$ cat src/rtl/pad_pattern_sequencer.sv
// Pattern SRAM controller: toggles pad bits of a selected step, clears all
// twelve words on request, and plays the steps back at a fixed tempo.
// Owns the SRAM Address/RW/Din and presents the viewed step on Pattern.
module pad_pattern_sequencer #(
  parameter int TEMPO_DIV = 1000000
) (
  input  logic        CLK,
  input  logic        RST,
  input  logic        Play,
  input  logic [11:0] Pad,
  input  logic [3:0]  StepSel,
  input  logic        Clear,
  input  logic [11:0] MemDout,
  output logic [3:0]  Address,
  output logic        RW,
  output logic [11:0] Din,
  output logic [3:0]  Step,
  output logic        StepTick,
  output logic [11:0] Pattern,
  output logic        Busy
);

  localparam int               DIV_W     = (TEMPO_DIV > 2) ? $clog2(TEMPO_DIV) : 1;
  localparam logic [DIV_W-1:0] DIV_LAST  = DIV_W'(TEMPO_DIV - 1);
  localparam logic [3:0]       LAST_STEP = 4'd11;

  typedef enum logic [1:0] {IDLE, EDIT_WR, CLEAR, PLAY} state_t;

  state_t           state_reg, state_next;
  logic [3:0]       step_reg, step_next;
  logic [DIV_W-1:0] div_reg, div_next;
  logic [11:0]      mask_reg, mask_next;
  logic [3:0]       edit_step_reg, edit_step_next;
  logic [3:0]       clr_cnt_reg, clr_cnt_next;
  logic [11:0]      pattern_reg, pattern_next;
  logic             step_sel_valid;

  assign step_sel_valid = (StepSel < 4'd12);

  // State and datapath registers; reset returns everything to an idle, empty view
  always_ff @(posedge CLK) begin
    if (RST) begin
      state_reg     <= IDLE;
      step_reg      <= '0;
      div_reg       <= '0;
      mask_reg      <= '0;
      edit_step_reg <= '0;
      clr_cnt_reg   <= '0;
      pattern_reg   <= '0;
    end else begin
      state_reg     <= state_next;
      step_reg      <= step_next;
      div_reg       <= div_next;
      mask_reg      <= mask_next;
      edit_step_reg <= edit_step_next;
      clr_cnt_reg   <= clr_cnt_next;
      pattern_reg   <= pattern_next;
    end
  end

  // Next-state logic: Clear outranks Play, which outranks a pad edit
  always_comb begin
    state_next     = state_reg;
    step_next      = step_reg;
    div_next       = div_reg;
    mask_next      = mask_reg;
    edit_step_next = edit_step_reg;
    clr_cnt_next   = clr_cnt_reg;
    pattern_next   = pattern_reg;
    case (state_reg)
      IDLE: begin
        pattern_next = step_sel_valid ? MemDout : 12'h000;
        if (Clear) begin
          state_next   = CLEAR;
          clr_cnt_next = '0;
          step_next    = '0;
        end else if (Play) begin
          state_next = PLAY;
          step_next  = '0;
          div_next   = '0;
        end else if ((Pad != 12'h000) && step_sel_valid) begin
          state_next     = EDIT_WR;
          mask_next      = Pad;
          edit_step_next = StepSel;
        end
      end
      EDIT_WR: begin
        if (Clear) begin
          state_next   = CLEAR;
          clr_cnt_next = '0;
          step_next    = '0;
        end else begin
          state_next = IDLE;
        end
      end
      CLEAR: begin
        if (clr_cnt_reg == LAST_STEP) begin
          state_next = IDLE;
        end else begin
          clr_cnt_next = clr_cnt_reg + 4'd1;
        end
      end
      PLAY: begin
        pattern_next = MemDout;
        if (Clear) begin
          state_next   = CLEAR;
          clr_cnt_next = '0;
          step_next    = '0;
          div_next     = '0;
        end else if (!Play) begin
          state_next = IDLE;
          step_next  = '0;
          div_next   = '0;
        end else if (div_reg == DIV_LAST) begin
          div_next  = '0;
          step_next = (step_reg == LAST_STEP) ? 4'd0 : step_reg + 4'd1;
        end else begin
          div_next = div_reg + 1'b1;
        end
      end
      default: state_next = IDLE;
    endcase
  end

  // SRAM port decode from the state registers (Din also folds in read data for edits)
  always_comb begin
    Address = StepSel;
    RW      = 1'b0;
    Din     = 12'h000;
    case (state_reg)
      EDIT_WR: begin
        Address = edit_step_reg;
        RW      = 1'b1;
        Din     = MemDout ^ mask_reg;
      end
      CLEAR: begin
        Address = clr_cnt_reg;
        RW      = 1'b1;
      end
      PLAY:    Address = step_reg;
      default: Address = StepSel;
    endcase
  end

  assign Step     = step_reg;
  assign StepTick = (state_reg == PLAY) && (div_reg == DIV_LAST);
  assign Pattern  = pattern_reg;
  assign Busy     = (state_reg == EDIT_WR) || (state_reg == CLEAR);

endmodule

$ cat config.mk
export PLATFORM = asap7
export DESIGN_NAME = pad_pattern_sequencer
export DESIGN_NICKNAME = d
export VERILOG_FILES = /design/src/rtl/pad_pattern_sequencer.sv
export SDC_FILE = /design/constraint.sdc
export NUM_CORES = 1
export LEC_CHECK = 0
export BUFFER_PORTS_ARGS = -buffer_cell BUFx2_ASAP7_75t_R
export CORE_ASPECT_RATIO = 1.2
export CORE_MARGIN = 1.2
export CORE_UTILIZATION = 56
export CORNER = BC
export DETAILED_ROUTE_END_ITERATION = 6
export HOLD_SLACK_MARGIN = 15.0
export PLACE_DENSITY = 0.87
export SLEW_MARGIN = 40
export SYNTH_ARGS = -nofsm -noshare
export SYNTH_HDL_FRONTEND = slang
export SYNTH_SLANG_ARGS = --single-unit
$ cat constraint.sdc
# times in ps, capacitances in fF
create_clock -name CLK -period 271 [get_ports CLK]
set_input_delay 27.1 -clock CLK [delete_from_list [all_inputs] [get_ports CLK]]
set_output_delay 27.1 -clock CLK [all_outputs]
set_load 2 [all_outputs]
=== Yosys cells after proc, flatten, opt, wreduce, memory -nomap -nowiden ===
Cells that the tools add are included.

* Latch bits: 0
* Input bits: 32
* Memories: 0
* Logic and storage cells: 73
* ROM bits: 0
* Bits in registers: 58
* Output and inout port bits: 35
* Bits in writable memories: 0

* Div/mod/pow operators: 0
* Bitwise logic cells: 3
* Reductions and logical operators: 14
* Add/sub/neg operators: 3
* Muxes and demuxes: 29
* $lt $le $gt $ge: 1
* Shifts and indexed selects: 0
* Equal/unequal tests: 16
* $mul: 0

{| class="wikitable"
|+ Operator list
! kind !! number
|-
| two-way mux 20 bit || 5
|-
| one-hot mux 20 bit (2 select lines) || 1
|-
| two-way mux 4 bit || 8
|-
| two-way mux 12 bit || 2
|-
| one-hot mux 12 bit (2 select lines) || 1
|-
| one-hot mux 4 bit (3 select lines) || 2
|-
| adder 20 x 1 -> 20 bit (second input constant) || 1
|-
| equality test 20 bit (second input constant) || 1
|-
| two-way mux 2 bit || 7
|-
| nonzero test 12 bit || 1
|-
| XOR 12 bit || 1
|-
| != test 2 bit (second input constant) || 5
|-
| adder 4 x 1 -> 4 bit (second input constant) || 2
|-
| equality test 4 bit (second input constant) || 2
|-
| != test 4 bit (second input constant) || 2
|-
| one-hot mux 2 bit (4 select lines) || 1
|-
| one-hot mux 4 bit (2 select lines) || 1
|-
| AND reduction 4 bit || 2
|-
| != test 3 bit (second input constant) || 2
|-
| AND reduction 3 bit || 2
|-
| equality test 2 bit (second input constant) || 2
|-
| < comparator 4 bit (second input constant) || 1
|-
| nonzero test 3 bit || 1
|-
| OR reduction 3 bit || 1
|-
| other kinds (10) || 12
|}

=== Depth between registers and ports, before layout ===
Gate-level depths: netlist (run 1).

* Depth in word-level cells: 6
* Depth in mapped cells: 8
* Mapped depth without buffers: 5

=== Worst setup path after synthesis (run 1) ===
Ideal clock, no wire load.

* Kind: flip-flop to flip-flop
* Start: reg div_reg[0]
* End: reg div_reg[9]
* Arrival time: 198.9 ps
* Buffers on the path: 0
* Required time: 256.0 ps
* Stages on the path, launching flop included: 6
* Library setup time: 15.0 ps
* Period minus slack after synthesis: 213.9 ps
* Path slack: 57.1 ps
* Cell sequence: DFFHQNx1 > OR4x1 > OR5x1 > OR3x4 > XOR2x2 > AND2x2

* Cells in the longest elaborated chain, start to end: 5
* Elaborated cells on any way between the ends: 6
* Classes of those cells: add/sub: 1; eq/ne: 1; mux: 4

{| class="wikitable"
|+ RTL lines
! what !! RTL line !! RTL
|-
| from (decl) || 31 || <nowiki>logic [DIV_W-1:0] div_reg, div_next;</nowiki>
|-
| from (signal assigned) || 53 || <nowiki>div_reg <= div_next;</nowiki>
|-
| adder 20 x 1 -> 20 bit / equality test 20 bit (equally long branches) || 118, 114 ||
|-
| two-way mux 20 bit * || 114 || <nowiki>end else if (div_reg == DIV_LAST) begin</nowiki>
|-
| two-way mux 20 bit * || 110 || <nowiki>end else if (!Play) begin</nowiki>
|-
| two-way mux 20 bit * || 105 || <nowiki>if (Clear) begin</nowiki>
|-
| one-hot mux 20 bit (2 select lines) * || 70 || <nowiki>case (state_reg)</nowiki>
|}

Mark *: on every way between the ends. The rest lies on a longest branch, timed or not.
A chain may end at the register's enable or synchronous reset.

=== Final worst setup path (run 1) ===
* Start: reg div_reg[0]
* End: out StepTick

* Cells in the longest elaborated chain, start to end: 2

{| class="wikitable"
|+ RTL lines
! what !! RTL line !! RTL
|-
| equality test 20 bit || 146 || <nowiki>assign StepTick = (state_reg == PLAY) && (div_reg == DIV_LAST);</nowiki>
|-
| logical AND 1 bit || 146 ||
|-
| to (decl) || 18 || <nowiki>output logic StepTick,</nowiki>
|}

Every way passes these cells.

==> results of run 1 <==
## final cells by class
class / count / area [um2]
tap: 70 / 2.04
sequential: 58 / 16.9
multi-input combinational: 233 / 25.1
fill: 379 / 21.0
clock inverter: 2 / 0.146
timing repair buffer: 117 / 8.60
inverter: 34 / 1.49
clock buffer: 14 / 1.75
## metrics by stage
stage	total power, mW	instance area, um2	util	setup WS (ps)
after floorplan	0.484	45.3	-	57.1
after global placement	0.515	50.8	0.660	47.6
after detailed placement	0.516	50.8	0.660	44.4
after CTS	0.803	55.9	0.726	19.2
after global routing	0.823	56.1	0.728	12.4
final	0.805	56.1	0.728	20.0
## where the power goes
group	switching [mW]	total [mW]	internal [mW]
combinational	0.0797	0.167	0.0872
sequential	0.0112	0.353	0.342
clock	0.125	0.285	0.160
total	0.216	0.805	0.589
## worst max-delay path: stages (launching register included)
cell and delay (ps):
DFFHQNx1_ASAP7_75t_R 49, OR4x1_ASAP7_75t_R 38, OR4x2_ASAP7_75t_R 37, OR3x1_ASAP7_75t_R 28, NOR2x1_ASAP7_75t_R 10, BUFx2_ASAP7_75t_R 16
## final timing paths
path                                          startpoint                            end  cells after the start
worst max-delay path             div_reg[0]$_SDFFE_PP0P_                       StepTick                      5
worst min-delay path                          StepSel[2]  edit_step_reg[2]$_SDFFE_PP0P_                      3
worst max register to register   div_reg[0]$_SDFFE_PP0P_       div_reg[16]$_SDFFE_PP0P_                      5
worst min register to register  div_reg[11]$_SDFFE_PP0P_       div_reg[12]$_SDFFE_PP0P_                      2
## per-layer routing
layer | up-vias | part of all wire
M6 | 0 | 0
M7 | - | 0
M3 | 222 | 0.51
M5 | 0 | 0.069
M2 | 1901 | 0.35
M4 | 67 | 0.072
M1 | 1418 | -
## synth_stat cells (all sizes together)
| cell | count | share of area |
|---|---|---|
| DFFHQN | 58 | 0.37 |
| INV | 34 | 0.033 |
| AND3 | 29 | 0.056 |
| OA211 | 29 | 0.075 |
| NAND2 | 27 | 0.052 |
| BUF | 22 | 0.038 |
| AND2 | 20 | 0.039 |
| AO21 | 20 | 0.039 |
| OR3 | 15 | 0.033 |
| XNOR2 | 15 | 0.053 |
| OR4 | 13 | 0.030 |
| AO22 | 12 | 0.035 |
| NOR2 | 12 | 0.023 |
| OAI21 | 10 | 0.026 |
| OA21 | 6 | 0.014 |
| AOI21 | 4 | 0.010 |
| OA31 | 4 | 0.019 |
| OR2 | 4 | 0.0084 |
| XOR2 | 4 | 0.014 |
| OR5 | 3 | 0.0077 |
| NOR3 | 2 | 0.0071 |
| AND4 | 1 | 0.0023 |
| AO31 | 1 | 0.0052 |
| AOI211 | 1 | 0.0039 |
| NAND3 | 1 | 0.0035 |
## logic make-up after synthesis
family / share of synthesized area
AND/OR/NAND/NOR: 0.262
AO/OA/AOI/OAI: 0.226
flip-flops: 0.374
buffers and inverters: 0.0712
XOR/XNOR: 0.0673
## placed cells by master (no fill, tap or decap), types with 2 or more instances in the layout
master                synthesis  routed
AND3x1_ASAP7_75t_R           28      28
OA31x2_ASAP7_75t_R            4       4
NOR3x1_ASAP7_75t_R            2       2
DFFHQNx1_ASAP7_75t_R         58      58
OR5x1_ASAP7_75t_R             3       3
INVx1_ASAP7_75t_R            34      34
BUFx3_ASAP7_75t_R             1       5
XOR2x2_ASAP7_75t_R            4       4
BUFx12_ASAP7_75t_R            0       2
OR4x2_ASAP7_75t_R             2       2
OA21x2_ASAP7_75t_R            6       6
AO22x1_ASAP7_75t_R           12      12
OAI21x1_ASAP7_75t_R          10      10
BUFx2_ASAP7_75t_R            19     122
AOI21x1_ASAP7_75t_R           4       4
OA211x2_ASAP7_75t_R          29      29
XNOR2x2_ASAP7_75t_R          15      15
OR4x1_ASAP7_75t_R            11      11
OR3x2_ASAP7_75t_R             2       2
AO21x1_ASAP7_75t_R           20      20
NAND2x1_ASAP7_75t_R          27      27
OR3x4_ASAP7_75t_R             3       3
AND2x2_ASAP7_75t_R           20      20
OR2x2_ASAP7_75t_R             3       3
INVx3_ASAP7_75t_R             0       2
NOR2x1_ASAP7_75t_R           12      12
OR3x1_ASAP7_75t_R            10      10
==> summary.md, run 1 <==
| Metric | Value |
|---|---|
| Die height | `12.2 um` |
| Static Leakage | `34.8 nW` |
| Clock Sinks | `58` |
| Slew at the pin closest to its max-slew limit | `106 ps` |
| Post-synth design cell area | `45.3 um2` |
| M3 wire length | `506 um` |
| CTS resizes | `0` |
| Req. time, crit path | `244 ps` |
| Total iterations of the first detailed-routing run | `4` |
| VDD IR-drop max | `4.69 mV` |
| Run status | `finished clean` |
| H-tree depth | `3` |
| Crit. End Element | `primary output` |
| Total setup violations reported at the end of the flow | `0` |
| Skew-Pair Late Insertion Delay | `45 ps` |
| Final Max Tran Viols | `0` |
| Root buffer selected by CTS | `BUFx2_ASAP7_75t_R` |
| GRT M4 Usage | `0.0182` |
| Post-DP HPWL | `682 um` |
| Routed length on M2 | `346 um` |
| Flip-flop and latch count after synthesis | `58` |
| Starting density of the core | `0.588` |
| Cell Pwr Density | `14400 nW/um2` |
| Number of hold violations in the final report | `0` |
| Most crowded layer after global routing | `M3` |
| First DRT Iteration DRCs | `72` |
| Area inside the core boundary | `77.1 um2` |
| Post-route clock period utilization | `0.926` |
| First-pass GRT wire length | `1620 um` |
| Boundary pin count | `67` |
| RSZ-0062 raised after global routing | `no` |
| Startpoint types | `register` |
| GR Layer Usage M3 | `0.199` |
| Die width | `10.6 um` |
| Max-cap check violation count | `0` |
| CTS tree | `built` |
| Antenna Diode Count | `0` |
| M2 Track Usage GR | `0.197` |
| Die ar. | `130 um2` |
| Cells after synthesis | `347` |
| Setup TNS after final layout | `0 ps` |
| Critical Path AT | `224 ps` |
| Routed wl M4 | `71 um` |
| Crit-path max FO | `5` |
| Max clock buf depth | `2` |
| Setup clock skew after layout | `3.75 ps` |
| Drt total wl | `992 um` |
| Post-synth cell types | `33` |
| Post-CTS Setup Inserts | `0` |
| Final Hold Slack | `16.8 ps` |
| Clock slew seen by the registers of the worst setup and hold paths | `24 ps` |
| Class of the tightest hold or removal check | `in2reg` |
| Syn nets | `379` |
| Kind of critical path | `reg2out` |
| Total global routing overflow | `0` |
| Cell count after placement | `466` |
| Number of flip-flops in the largest register | `20` |
| Site Rows | `35` |
| Weighted congestion reported at the end of routability-driven placement | `0.552` |
| Sequential-to-total area share from yosys stat | `0.374` |
| Total clock buffers created by CTS | `9` |
| Largest net degree at the start of global routing | `33` |
| Worst relative slew slack | `0.668` |
| Hold buffer count at CTS | `44` |
| Final-stage net count | `485` |
| Minimum clock period after layout | `251 ps` |
| Detailed-route wire length per cell | `1.88 um` |
| R2R setup slack | `45 ps` |
| Share of layout cells above drive strength 1 | `0.489` |
| Total via count in the routed design | `3608` |
| DRC errors left | `0` |
| Post-Syn Area per Cell | `0.130 um2` |
| YS warnings | `1` |
| Relative area change from synthesis to final layout | `23.9%` |
| Vias in the first global route | `3513` |
| Quantity of I/O buffers inserted on ports | `66` |
| Via-per-instance ratio | `6.83` |
| All-layer global routing usage | `0.0960` |
| Highest achievable clock rate | `3980 MHz` |
| Antenna Violating Nets Remaining | `0` |
| Layout Cells excl Fill | `528` |
(Power assumes the default switching activity.)
==> run 2, diff against run 1 <==
--- a/config.mk
+++ b/config.mk
@@ -5,14 +5,16 @@
 export SDC_FILE = /design/constraint.sdc
 export NUM_CORES = 1
 export LEC_CHECK = 0
+export ABC_AREA = 1
 export BUFFER_PORTS_ARGS = -buffer_cell BUFx2_ASAP7_75t_R
+export CAP_MARGIN = 20
 export CORE_ASPECT_RATIO = 1.2
 export CORE_MARGIN = 1.2
-export CORE_UTILIZATION = 56
+export CORE_UTILIZATION = 58
 export CORNER = BC
 export DETAILED_ROUTE_END_ITERATION = 6
 export HOLD_SLACK_MARGIN = 15.0
-export PLACE_DENSITY = 0.87
+export PLACE_DENSITY = 0.88
 export SLEW_MARGIN = 40
 export SYNTH_ARGS = -nofsm -noshare
 export SYNTH_HDL_FRONTEND = slang
==> summary.md, run 2 <==
| Metric | Value |
|---|---|
| Slack of the critical path | `18.5 ps` |
| First-pass GRT wire length | `1790 um` |
| Cells after synthesis | `456` |
| Largest net degree at the start of global routing | `34` |
| Antenna Diode Count | `0` |
| Final Hold Slack | `16.5 ps` |
| Critical Path AT | `225 ps` |
| Post-synthesis async set-or-reset flop share | `0` |
| Routed length on M2 | `380 um` |
| Sequential-to-total area share from yosys stat | `0.305` |
| Detailed-route wire length per cell | `1.74 um` |
| Layout Cells excl Fill | `644` |
| Root buffer selected by CTS | `BUFx2_ASAP7_75t_R` |
| Clock network power share | `0.313` |
| First DRT Iteration DRCs | `70` |
| Total via count in the routed design | `4190` |
| Max-cap check violation count | `0` |
| Post-Syn Area per Cell | `0.121 um2` |
| Slew at the pin closest to its max-slew limit | `96.0 ps` |
| CTS tree | `built` |
| Run status | `finished clean` |
| Most common library cell in the layout ignoring fill and taps | `BUFx2_ASAP7_75t_R` |
| Startpoint types | `register` |
| Post-synth design cell area | `55.4 um2` |
| DRC errors left | `0` |
| Highest achievable clock rate | `3960 MHz` |
| Top_reg_cell synth | `DFFHQNx1_ASAP7_75t_R` |
| Most used cells in the layout excluding fill and tap cells | `118 x BUFx2_ASAP7_75t_R, 79 x INVx1_ASAP7_75t_R, 58 x DFFHQNx1_ASAP7_75t_R` |
| Area contributors post-synth | `DFFHQNx1_ASAP7_75t_R 31%, NAND3x1_ASAP7_75t_R 8.7%, NOR2x1_ASAP7_75t_R 6.8%` |
| Total global routing overflow | `0` |
| Combinational group share of total power | `0.270` |
| VDD IR-drop max | `6.54 mV` |
| Total clock buffers created by CTS | `9` |
| Post-DP HPWL | `834 um` |
| Worst relative slew slack | `0.700` |
| Area inside the core boundary | `93.3 um2` |
| RSZ-0062 raised after global routing | `no` |
| Minimum clock period after layout | `252 ps` |
| Relative area change from synthesis to final layout | `19.4%` |
| Routed wl M4 | `88 um` |
| All-layer global routing usage | `0.0940` |
| Crit-path max FO | `16` |
| Total setup violations reported at the end of the flow | `0` |
| Total iterations of the first detailed-routing run | `4` |
| Power consumption | `883 uW` |
| YS warnings | `1` |
| Setup clock skew after layout | `4.24 ps` |
| Share of power burned in registers | `0.417` |
| Cell Pwr Density | `13300 nW/um2` |
| Post-synth cell types | `30` |
| Site Rows | `39` |
| Delay of the slowest critical-path stage | `59 ps` |
| Static Leakage | `38.5 nW` |
| Boundary pin count | `67` |
| Total net switching power | `275 uW` |
| Quantity of I/O buffers inserted on ports | `66` |
| Share of layout cells above drive strength 1 | `0.376` |
| Drt total wl | `1120 um` |
| Internal power | `608 uW` |
| Leading area contributor after synthesis | `DFFHQNx1_ASAP7_75t_R` |
| Cell count after placement | `585` |
| Req. time, crit path | `244 ps` |
| Area share of the leading cell type in the synthesized netlist | `0.305` |
| Cell at the slowest stage of the critical path | `DFFHQNx1_ASAP7_75t_R` |
| Dominant cell by count in the synthesized netlist | `INVx1_ASAP7_75t_R` |
| Starting density of the core | `0.594` |
| Cell-by-cell listing of the critical path | `INVx1 > NOR2x2 > AO22x1 > AO221x1 > BUFx2` |
| Fraction of the core area covered by cells at the end of the flow | `0.709` |
| Crit. End Element | `primary output` |
| Antenna Violating Nets Remaining | `0` |
| Number of flip-flops in the largest register | `20` |
| M3 wire length | `602 um` |
| H-tree depth | `3` |
| Die height | `13.1 um` |
| Number of hold violations in the final report | `0` |
| Skew-Pair Late Insertion Delay | `46 ps` |
| Final Max Tran Viols | `0` |
| Weighted congestion reported at the end of routability-driven placement | `0.563` |
| Place WS | `38.7 ps` |
| Max clock buf depth | `2` |
| Kind of critical path | `reg2out` |
| Post-route clock period utilization | `0.932` |
| Clock Sinks | `58` |
| Final-stage net count | `593` |
| Syn nets | `488` |
| Clock slew seen by the registers of the worst setup and hold paths | `23 ps` |
| Final design area excluding fillers | `66.1 um2` |
| Setup TNS after final layout | `0 ps` |
| Class of the tightest hold or removal check | `in2reg` |
| Die ar. | `148 um2` |
| Vias in the first global route | `4066` |
| Share of total power consumed by net switching | `0.311` |
| Via-per-instance ratio | `6.51` |
| Cell types with the highest counts after synthesis | `79 x INVx1_ASAP7_75t_R, 58 x DFFHQNx1_ASAP7_75t_R, 43 x NOR2x1_ASAP7_75t_R` |
| Post-placement cell area | `61.1 um2` |
| Die width | `11.3 um` |
| Flip-flop and latch count after synthesis | `58` |
==> run 2: cell count changes in the layout (fill, tap and decap cells not counted), moves of 22 or more <==
| cell | previous run | this run |
|---|---|---|
| AOI21x1_ASAP7_75t_R | 4 | 32 |
| INVx1_ASAP7_75t_R | 34 | 79 |
| NAND3x1_ASAP7_75t_R | 1 | 30 |
| NOR2x1_ASAP7_75t_R | 12 | 42 |
| OA21x2_ASAP7_75t_R | 6 | 28 |
==> run 2: routing by layer <==
layer,up-vias,GRT usage,part of all wire
M1,1692,-,-
M2,2211,0.183,0.34
M3,230,0.212,0.54
M4,57,0.0190,0.078
M5,0,0.0414,0.046
M6,0,0,0
M7,-,0,0
==> run 2: final cells by class <==
class                           count  area, um2
Sequential cell                    58       16.9
Clock buffer                       14       1.68
Tap cell                           78       2.27
Timing Repair Buffer              114       8.44
Multi-Input combinational cell    296       33.0
Fill cell                         437       27.1
Clock inverter                      2      0.146
Inverter                           82       3.66
==> run 2: repair_timing <==
item / in CTS / in global routing
resized for setup: 0 / 1
endpoints found under the setup margin: 0 / 1
endpoints found under the hold margin: 16 / 11
setup buffers: 0 / 0
hold buffers: 32 / 11
==> run 2: power by group through the flow <==
stage / clock (mW) / sequential [mW] / combinational, mW
final: 0.276 / 0.368 / 0.238
after global routing: 0.288 / 0.369 / 0.249
after floorplan: 0 / 0.375 / 0.184
after global placement: 0 / 0.380 / 0.220
after detailed placement: 0 / 0.381 / 0.223
after CTS: 0.277 / 0.367 / 0.234
==> run 2: worst paths after layout <==
path                            cells after the start                           to                         from  slack, ps
worst min register to register                      1  clr_cnt_reg[1]$_SDFFE_PP0P_  clr_cnt_reg[1]$_SDFFE_PP0P_         45
worst max-delay path                                5                   Address[0]    state_reg[1]$_SDFFE_PP0P_         19
worst min-delay path                                3      Pattern[1]$_SDFFE_PP0P_                   MemDout[1]         17
worst max register to register                      7     div_reg[19]$_SDFFE_PP0P_    state_reg[0]$_SDFFE_PP0P_         25
==> run 2: cells by family (layout without fill, tap and decap cells) <==
kind of cell | after synthesis | after routing | synth area share
flip-flops | 58 | 58 | 0.305
AND/OR/NAND/NOR | 151 | 151 | 0.300
AO/OA/AOI/OAI | 134 | 134 | 0.263
buffers and inverters | 102 | 212 | 0.0993
XOR/XNOR | 11 | 11 | 0.0319
==> run 2: worst max-delay path, delay by kind of cell (launching register included) <==
family / cells / cell delay (ps)
flops: 1 / 59
compound gates: 2 / 52
simple gates: 1 / 25
buf+inv: 2 / 41
==> run 3, diff against run 2 <==
--- a/config.mk
+++ b/config.mk
@@ -15,6 +15,7 @@
 export DETAILED_ROUTE_END_ITERATION = 6
 export HOLD_SLACK_MARGIN = 15.0
 export PLACE_DENSITY = 0.88
+export SKIP_LAST_GASP = 1
 export SLEW_MARGIN = 40
 export SYNTH_ARGS = -nofsm -noshare
 export SYNTH_HDL_FRONTEND = slang
==> constraint.sdc (replaced) <==
# times in ps, capacitances in fF
create_clock -name CLK -period 260 [get_ports CLK]
set_input_delay 26 -clock CLK [delete_from_list [all_inputs] [get_ports CLK]]
set_output_delay 26 -clock CLK [all_outputs]
set_load 2 [all_outputs]
==> summary.md, run 3 (same netlist as run 2, synthesis figures left out) <==
| Metric | Value |
|---|---|
| Die height | `13.1 um` |
| Total via count in the routed design | `4122` |
| Die ar. | `148 um2` |
| Static Leakage | `39.1 nW` |
| CTS tree | `built` |
| Max clock buf depth | `2` |
| Weighted congestion reported at the end of routability-driven placement | `0.547` |
| Clock slew seen by the registers of the worst setup and hold paths | `26 ps` |
| Cell at the slowest stage of the critical path | `DFFHQNx1_ASAP7_75t_R` |
| Setup TNS after final layout | `0 ps` |
| Vias in the first global route | `4000` |
| Share of layout cells above drive strength 1 | `0.382` |
| Cell Pwr Density | `14400 nW/um2` |
| Largest net degree at the start of global routing | `34` |
| Total setup violations reported at the end of the flow | `0` |
| Register area | `16.9 um2` |
| VDD IR-drop max | `5.69 mV` |
| Worst relative slew slack | `0.686` |
| Post-CTS Setup Inserts | `0` |
| Kind of critical path | `reg2out` |
| Number of flip-flops in the largest register | `20` |
| # fillers | `420` |
| Quantity of I/O buffers inserted on ports | `66` |
| Most used cells in the layout excluding fill and tap cells | `121 x BUFx2_ASAP7_75t_R, 79 x INVx1_ASAP7_75t_R, 57 x DFFHQNx1_ASAP7_75t_R` |
| Post-placement cell area | `61.2 um2` |
| Drt total wl | `1100 um` |
| Boundary pin count | `67` |
| Starting density of the core | `0.594` |
| Run status | `finished clean` |
| Area inside the core boundary | `93.3 um2` |
| Root buffer selected by CTS | `BUFx2_ASAP7_75t_R` |
| Antenna Diode Count | `0` |
| Total clock buffers created by CTS | `9` |
| First-pass GRT wire length | `1790 um` |
| Crit-path max FO | `16` |
| Slew at the pin closest to its max-slew limit | `101 ps` |
| First DRT Iteration DRCs | `58` |
| Class of the tightest hold or removal check | `in2reg` |
| Req. time, crit path | `234 ps` |
| All-layer global routing usage | `0.0932` |
| Most common library cell in the layout ignoring fill and taps | `BUFx2_ASAP7_75t_R` |
| Highest achievable clock rate | `4050 MHz` |
| Crit. End Element | `primary output` |
| Cell count after placement | `587` |
| Delay of the slowest critical-path stage | `69 ps` |
| Multi-input combinational cell area | `33.0 um2` |
| Clock Sinks | `58` |
| Post-route clock period utilization | `0.949` |
| Total global routing overflow | `0` |
| Post-DP HPWL | `806 um` |
| Total iterations of the first detailed-routing run | `4` |
| Skew-Pair Late Insertion Delay | `46 ps` |
| Detailed-route wire length per cell | `1.69 um` |
| Fraction of the core area covered by cells at the end of the flow | `0.716` |
| Die width | `11.3 um` |
| Layout Cells excl Fill | `648` |
| Relative area change from synthesis to final layout | `20.5%` |
| DRC errors left | `0` |
| Minimum clock period after layout | `247 ps` |
| Final-stage net count | `597` |
| Site Rows | `39` |
| H-tree depth | `3` |
| Cell-by-cell listing of the critical path | `NOR2x2 > AO22x1 > AO221x1 > BUFx2` |
| Antenna Violating Nets Remaining | `0` |
| Via-per-instance ratio | `6.36` |
| Setup clock skew after layout | `4.78 ps` |
| Final Max Tran Viols | `0` |
| Startpoint types | `register` |
| Critical Path AT | `221 ps` |
| Final design area excluding fillers | `66.7 um2` |
| Max-cap check violation count | `0` |
| Number of hold violations in the final report | `0` |
| RSZ-0062 raised after global routing | `no` |
==> run 3: what timing repair did <==
item | in CTS | in global routing
resized for setup | 1 | 1
endpoints found under the setup margin | 1 | 1
hold endpoints to repair | 23 | 6
hold buffers | 39 | 6
==> run 3: through the flow <==
| stage | hold slack [ps] | setup slack (ps) | power (mW) |
|---|---|---|---|
| after floorplan | 33.2 | 39.8 | 0.583 |
| after global placement | 43.6 | 43.6 | 0.625 |
| after detailed placement | 44.2 | 40.0 | 0.628 |
| after CTS | 15.0 | 8.12 | 0.960 |
| after global routing | 17.2 | 3.24 | 0.986 |
| final | 18.3 | 13.3 | 0.962 |
==> run 3: cell type report <==
type                            count  share of cell area
Clock buffer                       15              0.0310
Clock inverter                      1             0.00109
Inverter                           82              0.0548
Multi-Input combinational cell    296               0.495
Sequential cell                    58               0.254
Tap cell                           78              0.0341
Timing Repair Buffer              118               0.130
==> run 3: report_power, final <==
group / leakage, nW / switching [mW] / internal (mW)
combinational: 27.7 / 0.135 / 0.113
clock: 1.80 / 0.131 / 0.198
sequential: 9.52 / 0.0157 / 0.368
total: 39.1 / 0.283 / 0.679
==> run 3: routing by layer <==
metal	wire, um	vias up	global-route usage
M7	0	-	0
M6	0	0	0
M5	53	0	0.0389
M4	93	58	0.0245
M3	574	215	0.205
M2	375	2149	0.184
M1	-	1700	-
==> run 3: worst paths after layout <==
kind / from / to / slack [ps] / depth (start not counted)
worst min register to register: clr_cnt_reg[1]$_SDFFE_PP0P_ / clr_cnt_reg[1]$_SDFFE_PP0P_ / 45 / 1
worst min-delay path: RST / mask_reg[7]$_SDFFE_PP0P_ / 18 / 3
worst max-delay path: state_reg[0]$_SDFFE_PP0P_ / Address[0] / 13 / 4
worst max register to register: state_reg[0]$_SDFFE_PP0P_ / div_reg[19]$_SDFFE_PP0P_ / 31 / 6
==> run 3: worst max-delay path: cells and delay by family (launching register included) <==
kind | cells | cell delay (ps)
AO/OA/AOI/OAI | 2 | 52
flip-flops | 1 | 69
buffers and inverters | 1 | 16
AND/OR/NAND/NOR | 1 | 37
